==> config.mk <==
export PLATFORM = ihp-sg13g2
export DESIGN_NAME = rc4_key_search
export DESIGN_NICKNAME = d
export VERILOG_FILES = /design/src/rtl/rc4_pkg.sv /design/src/rtl/rc4_ascii_check.sv /design/src/rtl/rc4_key_search.sv
export SDC_FILE = /design/constraint.sdc
export NUM_CORES = 1
export LEC_CHECK = 0
export BUFFER_PORTS_ARGS = -buffer_cell sg13g2_buf_4
export CORE_ASPECT_RATIO = 1.2
export CORE_MARGIN = 22
export CORE_UTILIZATION = 52
export CTS_BUF_LIST = sg13g2_buf_16
export DETAILED_ROUTE_END_ITERATION = 8
export HOLD_SLACK_MARGIN = 0.03
export PLACE_DENSITY = 0.76
export REMOVE_ABC_BUFFERS = 1
export SYNTH_ARGS = -nofsm -noshare
export SYNTH_HDL_FRONTEND = slang
export SYNTH_SLANG_ARGS = --single-unit
==> constraint.sdc <==
create_clock -name clk -period 1.8 [get_ports clk]
set_input_delay 0.45 -clock clk [delete_from_list [all_inputs] [get_ports clk]]
set_output_delay 0.45 -clock clk [all_outputs]
set_load 0.05 [all_outputs]
==> src/rtl/rc4_pkg.sv <==
// Shared definitions for the RC4 key-search engine: state encoding, ASCII bounds, parameter defaults.
// Latency: n/a (declarations only).
// Backpressure: n/a (declarations only).
//
// Contents:
//   rc4_state_e      - key-search FSM states
//   ASCII_*          - bounds of the plaintext alphabet (space, 'a'..'z')
//   RC4_*_DEF        - default values for the rc4_key_search parameters
//   rc4_is_legal()   - plaintext byte legality test
package rc4_pkg;

    localparam int RC4_KEY_WIDTH_DEF  = 24;
    localparam int RC4_KEY_FIRST_DEF  = 0;
    localparam int RC4_KEY_LAST_DEF   = 32'h003F_FFFF;
    localparam int RC4_KEY_STRIDE_DEF = 1;
    localparam int RC4_MSG_LEN_DEF    = 32;

    localparam logic [7:0] ASCII_SPACE   = 8'h20;
    localparam logic [7:0] ASCII_LOWER_A = 8'h61;
    localparam logic [7:0] ASCII_LOWER_Z = 8'h7A;

    typedef enum logic [3:0] {
        IDLE,
        INIT,
        SHUFFLE,
        DECRYPT,
        CHECK,
        NEXT_KEY,
        FOUND,
        EXHAUSTED,
        STOPPED
    } rc4_state_e;

    function automatic logic rc4_is_legal(input logic [7:0] b);
        return (b == ASCII_SPACE) || ((b >= ASCII_LOWER_A) && (b <= ASCII_LOWER_Z));
    endfunction

endpackage

==> src/rtl/rc4_ascii_check.sv <==
// Plaintext checker: counts decrypted bytes and keeps a sticky flag for any non-alphabet byte.
// Latency: count/bad reflect a byte on the cycle after dec_valid; first_bad is combinational.
// Backpressure: none; every dec_valid byte is consumed, bytes past MSG_LEN are dropped.
//
// Ports:
//   clk, reset      - clock, async active-low reset
//   clr             - synchronous clear of count and bad
//   en              - accept bytes only while set (engine in DECRYPT)
//   dec_valid/byte  - decrypted byte stream
//   count           - bytes accepted so far (saturates at MSG_LEN)
//   bad             - sticky: an accepted byte was illegal
//   first_bad       - this cycle carries the first illegal accepted byte
module rc4_ascii_check
    import rc4_pkg::*;
#(
    parameter int MSG_LEN = RC4_MSG_LEN_DEF,
    parameter int CNT_W   = $clog2(MSG_LEN + 1)
) (
    input  logic             clk,
    input  logic             reset,
    input  logic             clr,
    input  logic             en,
    input  logic             dec_valid,
    input  logic [7:0]       dec_byte,
    output logic [CNT_W-1:0] count,
    output logic             bad,
    output logic             first_bad
);

    logic take;
    logic legal;

    // Once MSG_LEN bytes are in, later bytes neither count nor poison the flag.
    assign take      = en && dec_valid && (count < CNT_W'(MSG_LEN));
    assign legal     = rc4_is_legal(dec_byte);
    assign first_bad = take && !legal && !bad;

    always_ff @(posedge clk or negedge reset) begin
        if (!reset) begin
            count <= '0;
            bad   <= 1'b0;
        end else if (clr) begin
            count <= '0;
            bad   <= 1'b0;
        end else if (take) begin
            count <= count + 1'b1;
            if (!legal) begin
                bad <= 1'b1;
            end
        end
    end

endmodule

==> src/rtl/rc4_key_search.sv <==
// RC4 brute-force key sequencer: steps keys through init/shuffle/decrypt engines and checks plaintext.
// Latency: one cycle per state hop; each *_finish/stop acts on the state one cycle later.
// Backpressure: engines are handshaked by level start / pulse finish; stop aborts from any busy state.
//
// Ports:
//   clk, reset                     - clock, async active-low reset
//   start / stop                   - begin a search / abort it (another core won)
//   init_*, shuffle_*, dec_*       - engine start levels and done pulses, decrypted byte stream
//   dec_abort                      - one-cycle early-abort request to the decrypter
//   key, keys_tried                - current key, keys fully evaluated
//   busy, found, exhausted, stopped - status
// Build option: RC4_EARLY_ABORT_EN - abandon a key on its first illegal byte instead of waiting
//   for dec_finish; without it dec_abort is tied low.
module rc4_key_search
    import rc4_pkg::*;
#(
    parameter int                   KEY_WIDTH  = RC4_KEY_WIDTH_DEF,
    parameter logic [KEY_WIDTH-1:0] KEY_FIRST  = KEY_WIDTH'(RC4_KEY_FIRST_DEF),
    parameter logic [KEY_WIDTH-1:0] KEY_LAST   = KEY_WIDTH'(RC4_KEY_LAST_DEF),
    parameter logic [KEY_WIDTH-1:0] KEY_STRIDE = KEY_WIDTH'(RC4_KEY_STRIDE_DEF),
    parameter int                   MSG_LEN    = RC4_MSG_LEN_DEF
) (
    input  logic                 clk,
    input  logic                 reset,
    input  logic                 start,
    input  logic                 stop,
    output logic                 init_start,
    input  logic                 init_finish,
    output logic                 shuffle_start,
    input  logic                 shuffle_finish,
    output logic                 dec_start,
    input  logic                 dec_finish,
    input  logic                 dec_valid,
    input  logic [7:0]           dec_byte,
    output logic                 dec_abort,
    output logic [KEY_WIDTH-1:0] key,
    output logic [KEY_WIDTH-1:0] keys_tried,
    output logic                 busy,
    output logic                 found,
    output logic                 exhausted,
    output logic                 stopped
);

    localparam int CNT_W = $clog2(MSG_LEN + 1);

`ifdef RC4_EARLY_ABORT_EN
    localparam bit EARLY_ABORT = 1'b1;
`else
    localparam bit EARLY_ABORT = 1'b0;
`endif

    rc4_state_e       state;
    rc4_state_e       state_nxt;
    logic             key_load;
    logic             key_step;
    logic             tried_inc;
    logic             chk_clr;
    logic [CNT_W-1:0] count;
    logic             bad;
    logic             first_bad;

    rc4_ascii_check #(
        .MSG_LEN (MSG_LEN),
        .CNT_W   (CNT_W)
    ) u_check (
        .clk       (clk),
        .reset     (reset),
        .clr       (chk_clr),
        .en        (state == DECRYPT),
        .dec_valid (dec_valid),
        .dec_byte  (dec_byte),
        .count     (count),
        .bad       (bad),
        .first_bad (first_bad)
    );

    // State register
    always_ff @(posedge clk or negedge reset) begin
        if (!reset) begin
            state <= IDLE;
        end else begin
            state <= state_nxt;
        end
    end

    // Next-state and datapath strobes; stop outranks every finish pulse.
    always_comb begin
        state_nxt = state;
        key_load  = 1'b0;
        key_step  = 1'b0;
        tried_inc = 1'b0;
        chk_clr   = 1'b0;
        case (state)
            IDLE, FOUND, EXHAUSTED, STOPPED: begin
                if (start) begin
                    state_nxt = INIT;
                    key_load  = 1'b1;
                    chk_clr   = 1'b1;
                end
            end
            INIT: begin
                if (stop)             state_nxt = STOPPED;
                else if (init_finish) state_nxt = SHUFFLE;
            end
            SHUFFLE: begin
                if (stop)                state_nxt = STOPPED;
                else if (shuffle_finish) state_nxt = DECRYPT;
            end
            DECRYPT: begin
                // The checker consumes a byte arriving with dec_finish before CHECK reads it.
                if (stop)                            state_nxt = STOPPED;
                else if (EARLY_ABORT && first_bad)   state_nxt = NEXT_KEY;
                else if (dec_finish)                 state_nxt = CHECK;
            end
            CHECK: begin
                if (stop) begin
                    state_nxt = STOPPED;
                end else if (!bad && (count == CNT_W'(MSG_LEN))) begin
                    // The winning key is also a fully evaluated key.
                    state_nxt = FOUND;
                    tried_inc = 1'b1;
                end else begin
                    state_nxt = NEXT_KEY;
                end
            end
            NEXT_KEY: begin
                if (stop) begin
                    state_nxt = STOPPED;
                end else begin
                    tried_inc = 1'b1;
                    // Subtraction form keeps the bound check free of key overflow.
                    if ((KEY_LAST - key) < KEY_STRIDE) begin
                        state_nxt = EXHAUSTED;
                    end else begin
                        state_nxt = INIT;
                        key_step  = 1'b1;
                        chk_clr   = 1'b1;
                    end
                end
            end
            default: state_nxt = IDLE;
        endcase
    end

    // Outputs decoded from the state register only
    always_comb begin
        init_start    = (state == INIT);
        shuffle_start = (state == SHUFFLE);
        dec_start     = (state == DECRYPT);
        busy          = (state == INIT) || (state == SHUFFLE) || (state == DECRYPT) ||
                        (state == CHECK) || (state == NEXT_KEY);
        found         = (state == FOUND);
        exhausted     = (state == EXHAUSTED);
        stopped       = (state == STOPPED);
    end

    always_ff @(posedge clk or negedge reset) begin
        if (!reset) begin
            key        <= KEY_FIRST;
            keys_tried <= '0;
        end else if (key_load) begin
            key        <= KEY_FIRST;
            keys_tried <= '0;
        end else begin
            if (key_step) begin
                key <= key + KEY_STRIDE;
            end
            if (tried_inc) begin
                keys_tried <= keys_tried + 1'b1;
            end
        end
    end

`ifdef RC4_EARLY_ABORT_EN
    // High during the NEXT_KEY cycle that follows the first illegal byte.
    logic abort_q;
    always_ff @(posedge clk or negedge reset) begin
        if (!reset) begin
            abort_q <= 1'b0;
        end else begin
            abort_q <= (state == DECRYPT) && !stop && first_bad;
        end
    end
    assign dec_abort = abort_q;
`else
    assign dec_abort = 1'b0;
`endif

endmodule

==> results of run 1 <==
## where the power goes
group	total, mW	switching (mW)	internal (mW)
Sequential	1.95	0.0565	1.89
Combinational	0.788	0.504	0.284
Clock	1.86	0.494	1.37
## flip-flops by register name (all words and copies together), names as in the netlist
name / flops
key: 24
keys_tried: 24
state: 4
u_check.bad: 1
u_check.count: 6
## routing by layer
| metal | vias up | global-route usage (%) | share of wire (%) |
|---|---|---|---|
| Metal5 | - | 0 | 0 |
| Metal4 | 0 | 0.314 | 6.0 |
| Metal3 | 120 | 10.7 | 40 |
| Metal2 | 1500 | 21.7 | 54 |
| Metal1 | 1787 | - | - |
## worst paths after layout
kind	start	to	cells past startpoint
setup / recovery	state[0]$_DFFE_PN0P_	init_start	3
hold / removal	u_check.count[5]$_DFFE_PN0P_	u_check.count[5]$_DFFE_PN0P_	2
setup reg to reg	key[1]$_DFFE_PN0P_	key[20]$_DFFE_PN0P_	7
hold reg to reg	u_check.count[5]$_DFFE_PN0P_	u_check.count[5]$_DFFE_PN0P_	2
max in group asynchronous	reset	state[0]$_DFFE_PN0P_	3
min in group asynchronous	reset	key[6]$_DFFE_PN0P_	2
## stage by stage
step                      instance area [um^2]  power, mW  cells
final                                     8520       4.59    535
after global placement                    7720       2.72    513
after floorplan                           6390       2.44    401
after detailed placement                  7720       2.75    513
after global routing                      8520       4.74    535
after CTS                                 8520       4.62    535
## synth_stat cells
cell type	n
nor3_2	4
tielo	1
a21oi_2	5
and4_1	5
and2_1	3
buf_1	7
a21o_1	1
mux2_1	20
o21ai_1	37
or3_2	5
and3_1	5
nor4_2	3
a21oi_1	16
buf_2	11
dfrbpq_1	59
and4_2	3
nand4_1	18
or2_1	4
xnor2_1	5
nor2b_2	1
buf_8	4
or4_1	12
nor2_2	1
nand2b_1	5
nand2_1	30
a22oi_1	2
a221oi_1	4
nor2b_1	25
inv_1	20
nand3_1	24
buf_4	9
or3_1	7
nor3_1	13
nand3b_1	5
nor4_1	12
xor2_1	2
nor2_1	44
## cells by family (layout without fill, tap and decap cells)
family                 count (synthesis)  after routing  share of synthesized area [%]
AND/OR/NAND/NOR                      229            229                           33.6
AO/OA/AOI/OAI                         65             65                           9.55
flip-flops                            59             59                           42.7
buffers and inverters                 51            154                           7.16
multiplexers                          20             20                           5.36
XOR/XNOR                               7              7                           1.50
other                                  1              1                          0.107
## final cells by class
| cell class | count | area [um^2] | share of cell area, % |
|---|---|---|---|
| clock buffers | 17 | 771 | 9.05 |
| repair buffers | 112 | 1330 | 15.6 |
| multi-input cells | 321 | 3380 | 39.7 |
| inverters | 20 | 109 | 1.28 |
| flip-flops and latches | 59 | 2890 | 33.9 |
| clock inverters | 5 | 27.2 | 0.320 |
| tie cells | 1 | 7.26 | 0.0852 |
## worst max-delay path, cell delays in order, from the launching register on
cell and delay (ps):
dfrbpq_1 220, inv_1 160, nor4_1 290, buf_4 220
==> impl_metrics.yaml, run 1 <==
worst_setup_path:
  endpoint_kind: "output pin"
  worstPathArrival_ps: 1090
  worstPathMaxFanout: 6
  crit_type: "reg -> out"
  r2r_slack_ps: 280
  cp.required_ps: 1350
  startpoint_type: "flop"
cells_and_area:
  nets: 548
  antenna_cells: 0
  final_common_cell: "buf_4"
  layout_common_cells: "70 x buf_4, 59 x dfrbpq_1, 44 x nor2_1"
  drive_gt1_share_pct: 21.1
  nFillCells: 594
  utilization_pct: 67.9
  area_delta_synth_final_pct: 25.9
die:
  die_h_um: 169
  taps: 0
  core_area_um2: 12500
  dieArea_um2: 25000
  dieWidth_um: 148
  rows: 32
  pin_count: 72
  start_util_pct: 53.9
min_path:
  holdCritPathClass: "reg -> reg"
synth:
  ys_types: 37
  ys_seq_area_share_pct: 42.7
  syn_area_per_cell_um2: 15.7
  synth_top_area_share_pct: 42.7
  syn_area_um2: 6770
  yosysWarnings: 1
  ys_seq_elements: 59
  synth_area_leaders: "dfrbpq_1 43%, mux2_1 5.4%, o21ai_1 5.0%"
  syn_inst: 432
  yosys.area.top_type: "dfrbpq_1"
drt:
  vias_per_cell: 6.37
  drtIter0Drc: 220
  remaining_drc_errors: 0
  metal4WireLength_um: 830
  wire_per_inst_um: 25.9
  firstDrtPassIters: 4
  dr_wl_metal3_um: 5500
  drt-metal2-wl_um: 7500
  vias: 3407
  routed_wl_um: 13800
  drt.antenna.violating_nets: 0
clock_tree:
  clk_pin_slew_worst_paths_ps: 20
  numCtsBuffers: 17
  clock_latency_ps: 210
  cts_buffer_depth: 2
  htreeDepth: 4
  root_buffer: "buf_16"
  cts_sinks: 59
  post-cts-setup-buffers: 0
  postCtsHoldBufs: 0
  ctsResizeCount: 0
  cts_tree: "built"
sta:
  tightest_slew_ps: 412
  finalClockSkew_ps: 4.89
  fin_crit_sh_pct: 85.4
  setup_ws_ps: 262
  whs_ps: 294
  slew_headroom_pct: 83.6
  slew_viol_final: 0
  rsz0062_at_grt: "no"
  tns_ps: 0
  post-route-min-period_ps: 1540
  hold_viol: 0
  setup_viol: 0
  fmax_mhz: 650
  fanout_violations: 1
grt:
  grt_usage_pct: 7.85
  antenna_found_initial: 0
  grt_remaining_overflow: 0
  first_global_vias: 3353
  grt_pass1_wl_um: 22200
  grt_max_degree: 17
placement:
  dp_hpwl_um: 10900
  io_buffers: 70
  gp_congestion: 0.518
  pre_cts_ws_ps: 185
pwr:
  peakVddDrop_v: 0.00564
  power_density_nw_per_um2: 539
  leakage_nw: 318
status:
  violations: "fanout limit"
  status: "finished with violations"
job:
  drv_cap: 0
No activity file was read; power rests on OpenSTA's default activity.
==> run 2: changes to the inputs <==
--- a/config.mk
+++ b/config.mk
@@ -13,6 +13,7 @@
 export DETAILED_ROUTE_END_ITERATION = 8
 export HOLD_SLACK_MARGIN = 0.03
 export PLACE_DENSITY = 0.76
+export RECOVER_POWER = 100
 export REMOVE_ABC_BUFFERS = 1
 export SYNTH_ARGS = -nofsm -noshare
 export SYNTH_HDL_FRONTEND = slang
==> impl_metrics.yaml, run 2 (same netlist as run 1, synthesis figures left out) <==
status:
  status: "finished with violations"
  violations: "fanout limit"
sta:
  slew_headroom_pct: 85.0
  fmax_mhz: 624
  fin_crit_sh_pct: 89.0
  tns_ps: 0
  setup_viol: 0
  post-route-min-period_ps: 1600
  setup_ws_ps: 199
  tightest_slew_ps: 376
  slew_viol_final: 0
  finalClockSkew_ps: 4.83
  hold_viol: 0
  rsz0062_at_grt: "no"
  fanout_violations: 1
clock_tree:
  numCtsBuffers: 17
  postCtsHoldBufs: 0
  cts_tree: "built"
  root_buffer: "buf_16"
  htreeDepth: 4
  cts_buffer_depth: 2
  post-cts-setup-buffers: 0
  cts_sinks: 59
  ctsResizeCount: 0
  clk_pin_slew_worst_paths_ps: 20
  clock_latency_ps: 210
grt:
  grt_max_degree: 17
  first_global_vias: 3353
  grt_pass1_wl_um: 22200
  grt_remaining_overflow: 0
  grt_usage_pct: 7.85
  antenna_found_initial: 0
placement:
  gp_congestion: 0.518
  pre_cts_ws_ps: 185
  io_buffers: 70
  dp_cells: 513
  dp_hpwl_um: 10900
  place_area_um2: 7720
die:
  start_util_pct: 53.9
  core_area_um2: 12500
  pin_count: 72
  dieArea_um2: 25000
  taps: 0
  dieWidth_um: 148
  die_h_um: 169
  rows: 32
pwr:
  power_density_nw_per_um2: 562
  leakage_nw: 328
  peakVddDrop_v: 0.00606
cells_and_area:
  final_common_cell: "buf_1"
  final_cell_area_um2: 8070
  nets: 548
  drive_gt1_share_pct: 8.79
  layout_common_cells: "98 x buf_1, 59 x dfrbpq_1, 45 x nor2_1"
  area_delta_synth_final_pct: 19.3
  top_regs: "key: 24 flops, keys_tried: 24 flops, u_check.count: 6 flops"
  antenna_cells: 0
  final_cells: 535
min_path:
  holdCritPathClass: "reg -> reg"
worst_setup_path:
  crit_path_cell_trace: "buf_1, nand3b_1, nor2_1, buf_1"
  cp_slowest_cell: "nand3b_1"
  worstPathArrival_ps: 1150
  startpoint_type: "flop"
  path_common_cell: "buf_1"
  endpoint_kind: "output pin"
  cp_num_buf_inv: 2
  cp.required_ps: 1350
  cp_top_family: "buffers and inverters"
  max_stage_delay_ps: 250
  crit_type: "reg -> out"
  worstPathMaxFanout: 6
drt:
  vias_per_cell: 6.43
  remaining_drc_errors: 0
  drtIter0Drc: 227
  routed_wl_um: 13800
  wire_per_inst_um: 25.9
  firstDrtPassIters: 4
  drt.antenna.violating_nets: 0
  vias: 3440
job:
  drv_cap: 0
==> run 2: cell count changes in the layout (fill, tap and decap cells not counted) <==
cell     delta
nor4_1      +1
and4_2      -2
buf_4      -56
a21oi_1     +2
nor4_2      -1
and4_1      +2
nor2_2      -1
a21oi_2     -2
buf_2       -4
nor2_1      +1
buf_1      +60
==> run 2: final cells by class <==
class,count,area (um^2)
Clock buffer,17,771
Clock inverter,5,27.2
Fill cell,641,4470
Inverter,20,109
Multi-Input combinational cell,321,3350
Sequential cell,59,2890
Tie cell,1,7.26
Timing Repair Buffer,112,914
==> run 2: worst paths after layout <==
path	from	end	slack, ps	cells after the start
max reg2reg	key[1]$_DFFE_PN0P_	key[1]$_DFFE_PN0P_	250	7
min in group asynchronous	reset	key[13]$_DFFE_PN0P_	680	2
max	state[2]$_DFFE_PN0P_	exhausted	200	4
min reg2reg	u_check.count[5]$_DFFE_PN0P_	u_check.count[5]$_DFFE_PN0P_	290	2
max in group asynchronous	reset	state[0]$_DFFE_PN0P_	750	3
min	u_check.count[5]$_DFFE_PN0P_	u_check.count[5]$_DFFE_PN0P_	290	2
==> run 2: through the flow <==
| stage | power (mW) | util [%] | hold WS, ps |
|---|---|---|---|
| floorplan | 2.44 | - | 267 |
| global placement | 2.72 | 61.5 | 288 |
| detailed placement | 2.75 | 61.5 | 287 |
| CTS | 4.62 | 67.9 | 294 |
| global route | 4.69 | 64.4 | 313 |
| finish | 4.54 | 64.4 | 294 |
==> run 2: power breakdown <==
group / switching (mW) / internal (mW) / total, mW
clock network: 0.494 / 1.37 / 1.86
logic: 0.500 / 0.235 / 0.735
registers: 0.0561 / 1.89 / 1.94
==> run 2: routing by layer <==
layer	share of wire [%]	GRT usage, %	vias up	wire, um
Metal1	-	-	1786	-
Metal4	5.7	0.314	0	784
Metal5	0	0	-	0
Metal3	40	10.7	119	5540
Metal2	54	21.7	1535	7510
==> run 2: worst reg2reg max path, stage delays in order (launching register included) <==
cell and delay [ps]:
dfrbpq_1 230, and4_1 210, nand3_1 150, nor4_1 250, buf_1 190, buf_1 190
o21ai_1 110, a21oi_2 80
==> run 3: changes to the inputs <==
--- a/config.mk
+++ b/config.mk
@@ -17,4 +17,5 @@
 export REMOVE_ABC_BUFFERS = 1
 export SYNTH_ARGS = -nofsm -noshare
 export SYNTH_HDL_FRONTEND = slang
+export SYNTH_HIERARCHICAL = 1
 export SYNTH_SLANG_ARGS = --single-unit
==> impl_metrics.yaml, run 3 <==
clock_tree:
  post-cts-setup-buffers: 0
  numCtsBuffers: 17
  cts_buffer_depth: 2
  ctsResizeCount: 0
  cts_sinks: 59
  root_buffer: "buf_16"
  clk_pin_slew_worst_paths_ps: 20
  htreeDepth: 4
  postCtsHoldBufs: 0
  cts_tree: "built"
  clock_latency_ps: 220
worst_setup_path:
  worstPathArrival_ps: 1170
  cp_num_buf_inv: 2
  crit_path_cell_trace: "buf_1, or2_1, nor2_1, and2_1, buf_1"
  r2r_start: "state[1]$_DFFE_PN0P_"
  cp_slowest_cell: "dfrbpq_1"
  crit_type: "reg -> out"
  cp.required_ps: 1350
  cp_top_family: "simple AND/OR/NAND/NOR gates"
  rr_endpoint: "keys_tried[5]$_DFFE_PN0P_"
  endpoint_kind: "output pin"
  startpoint_type: "flop"
  max_stage_delay_ps: 230
  worstPathMaxFanout: 8
  r2r_cells: 7
  path_common_cell: "buf_1"
  r2r_slack_ps: 290
  cp-startpoint: "state[1]$_DFFE_PN0P_"
synth:
  yosysWarnings: 4
  syn_inst: 415
  syn_area_um2: 6460
  syn_area_per_cell_um2: 15.6
drt:
  drtIter0Drc: 233
  metal4WireLength_um: 392
  vias_per_cell: 6.37
  vias: 3327
  routed_wl_um: 13300
  dr_wl_metal3_um: 5440
  firstDrtPassIters: 4
  wire_per_inst_um: 25.4
  drt.antenna.violating_nets: 0
  remaining_drc_errors: 0
  drt-metal2-wl_um: 7420
sta:
  slew_viol_final: 0
  hold_viol: 0
  tns_ps: 0
  finalClockSkew_ps: 15.7
  rsz0062_at_grt: "no"
  fmax_mhz: 619
  fanout_violations: 1
  setup_viol: 0
  slew_headroom_pct: 85.1
  post-route-min-period_ps: 1620
  fin_crit_sh_pct: 89.8
  tightest_slew_ps: 374
cells_and_area:
  final_common_cell: "buf_1"
  top_regs: "key: 24 flops, keys_tried: 24 flops, u_check/count: 6 flops"
  area_delta_synth_final_pct: 22.1
  nets: 535
  layout_common_cells: "94 x buf_1, 59 x dfrbpq_1, 44 x o21ai_1"
  drive_gt1_share_pct: 7.85
  antenna_cells: 0
status:
  violations: "fanout limit"
  status: "finished with violations"
grt:
  grt_remaining_overflow: 0
  grt_usage_pct: 7.76
  metal2_usage_pct: 21.0
  busiest_layer: "Metal2"
  grt_pass1_wl_um: 21500
  grt.metal3_usage_pct: 11.1
  antenna_found_initial: 0
  grt_max_degree: 17
  first_global_vias: 3281
  use_metal4_pct: 0.0568
placement:
  dp_hpwl_um: 10100
  io_buffers: 70
  gp_congestion: 0.537
min_path:
  hold_path_depth: 2
  holdCritPathClass: "reg -> reg"
  hp-start: "keys_tried[19]$_DFFE_PN0P_"
  hold_path_end: "keys_tried[19]$_DFFE_PN0P_"
die:
  start_util_pct: 52.7
  core_area_um2: 12300
  dieArea_um2: 24200
  taps: 0
  dieWidth_um: 146
  die_h_um: 166
  rows: 32
  pin_count: 72
pwr:
  p_total_mw: 4.57
  leakage_nw: 316
  peakVddDrop_v: 0.00454
  power_density_nw_per_um2: 580
job:
  drv_cap: 0
-- run 3: cell types whose count changed in the layout (fill, tap and decap cells not counted), sizes merged, moves of 4 or more --
| cell | delta |
|---|---|
| a21oi | +15 |
| a22oi | +4 |
| and2 | +17 |
| mux2 | -10 |
| nand2 | -4 |
| nand3 | -5 |
| nand4 | -4 |
| nor2 | -9 |
| nor2b | -19 |
| nor4 | -9 |
| o21ai | +7 |
| or3 | +10 |
-- run 3: per-layer routing --
metal	share of wire (%)	vias to the layer above
Metal5	0	-
Metal4	3.0	0
Metal3	41	66
Metal2	56	1511
Metal1	-	1750
-- run 3: worst reg2reg max path, stage by stage, from the launching register on --
cell	delay [ps]
dfrbpq_1	230
buf_1	150
nand2b_1	160
nor3_2	200
a22oi_1	240
buf_1	170
or3_1	160
a21oi_1	70
-- run 3: metrics by stage --
stage | setup slack, ps | hold slack (ps) | util, % | cell area, um^2 | cells
after floorplan | 20.3 | 300 | - | 6190 | 390
after global placement | 286 | 309 | 61.3 | 7510 | 500
after detailed placement | 256 | 319 | 61.3 | 7510 | 500
after CTS | 281 | 327 | 67.8 | 8310 | 522
after global routing | 129 | 336 | 64.3 | 7880 | 522
final | 184 | 318 | 64.3 | 7880 | 522
-- run 3: worst max path at each step --
stage                                   end  slack [ps]  cells past startpoint
2_1_floorplan  u_check/count[4]$_DFFE_PN0P_          20                      5
3_3_place_gp      keys_tried[5]$_DFFE_PN0P_         290                      7
3_5_place_dp      keys_tried[6]$_DFFE_PN0P_         260                      7
4_1_cts                             stopped         280                      5
5_1_grt                             stopped         130                      5
6_report                            stopped         180                      5
-- run 3: power breakdown --
group | internal (mW) | total, mW | switching [mW]
clock | 1.37 | 1.85 | 0.482
combinational | 0.236 | 0.758 | 0.522
sequential | 1.90 | 1.97 | 0.0670
total | 3.50 | 4.57 | 1.07
-- run 3: cell type report --
class	instances	area [um^2]
clock buffers	17	771
clock inverters	5	27.2
fillers	656	4370
inverters	18	98.0
multi-input cells	312	3180
flip-flops and latches	59	2890
tie cells	1	7.26
repair buffers	110	904
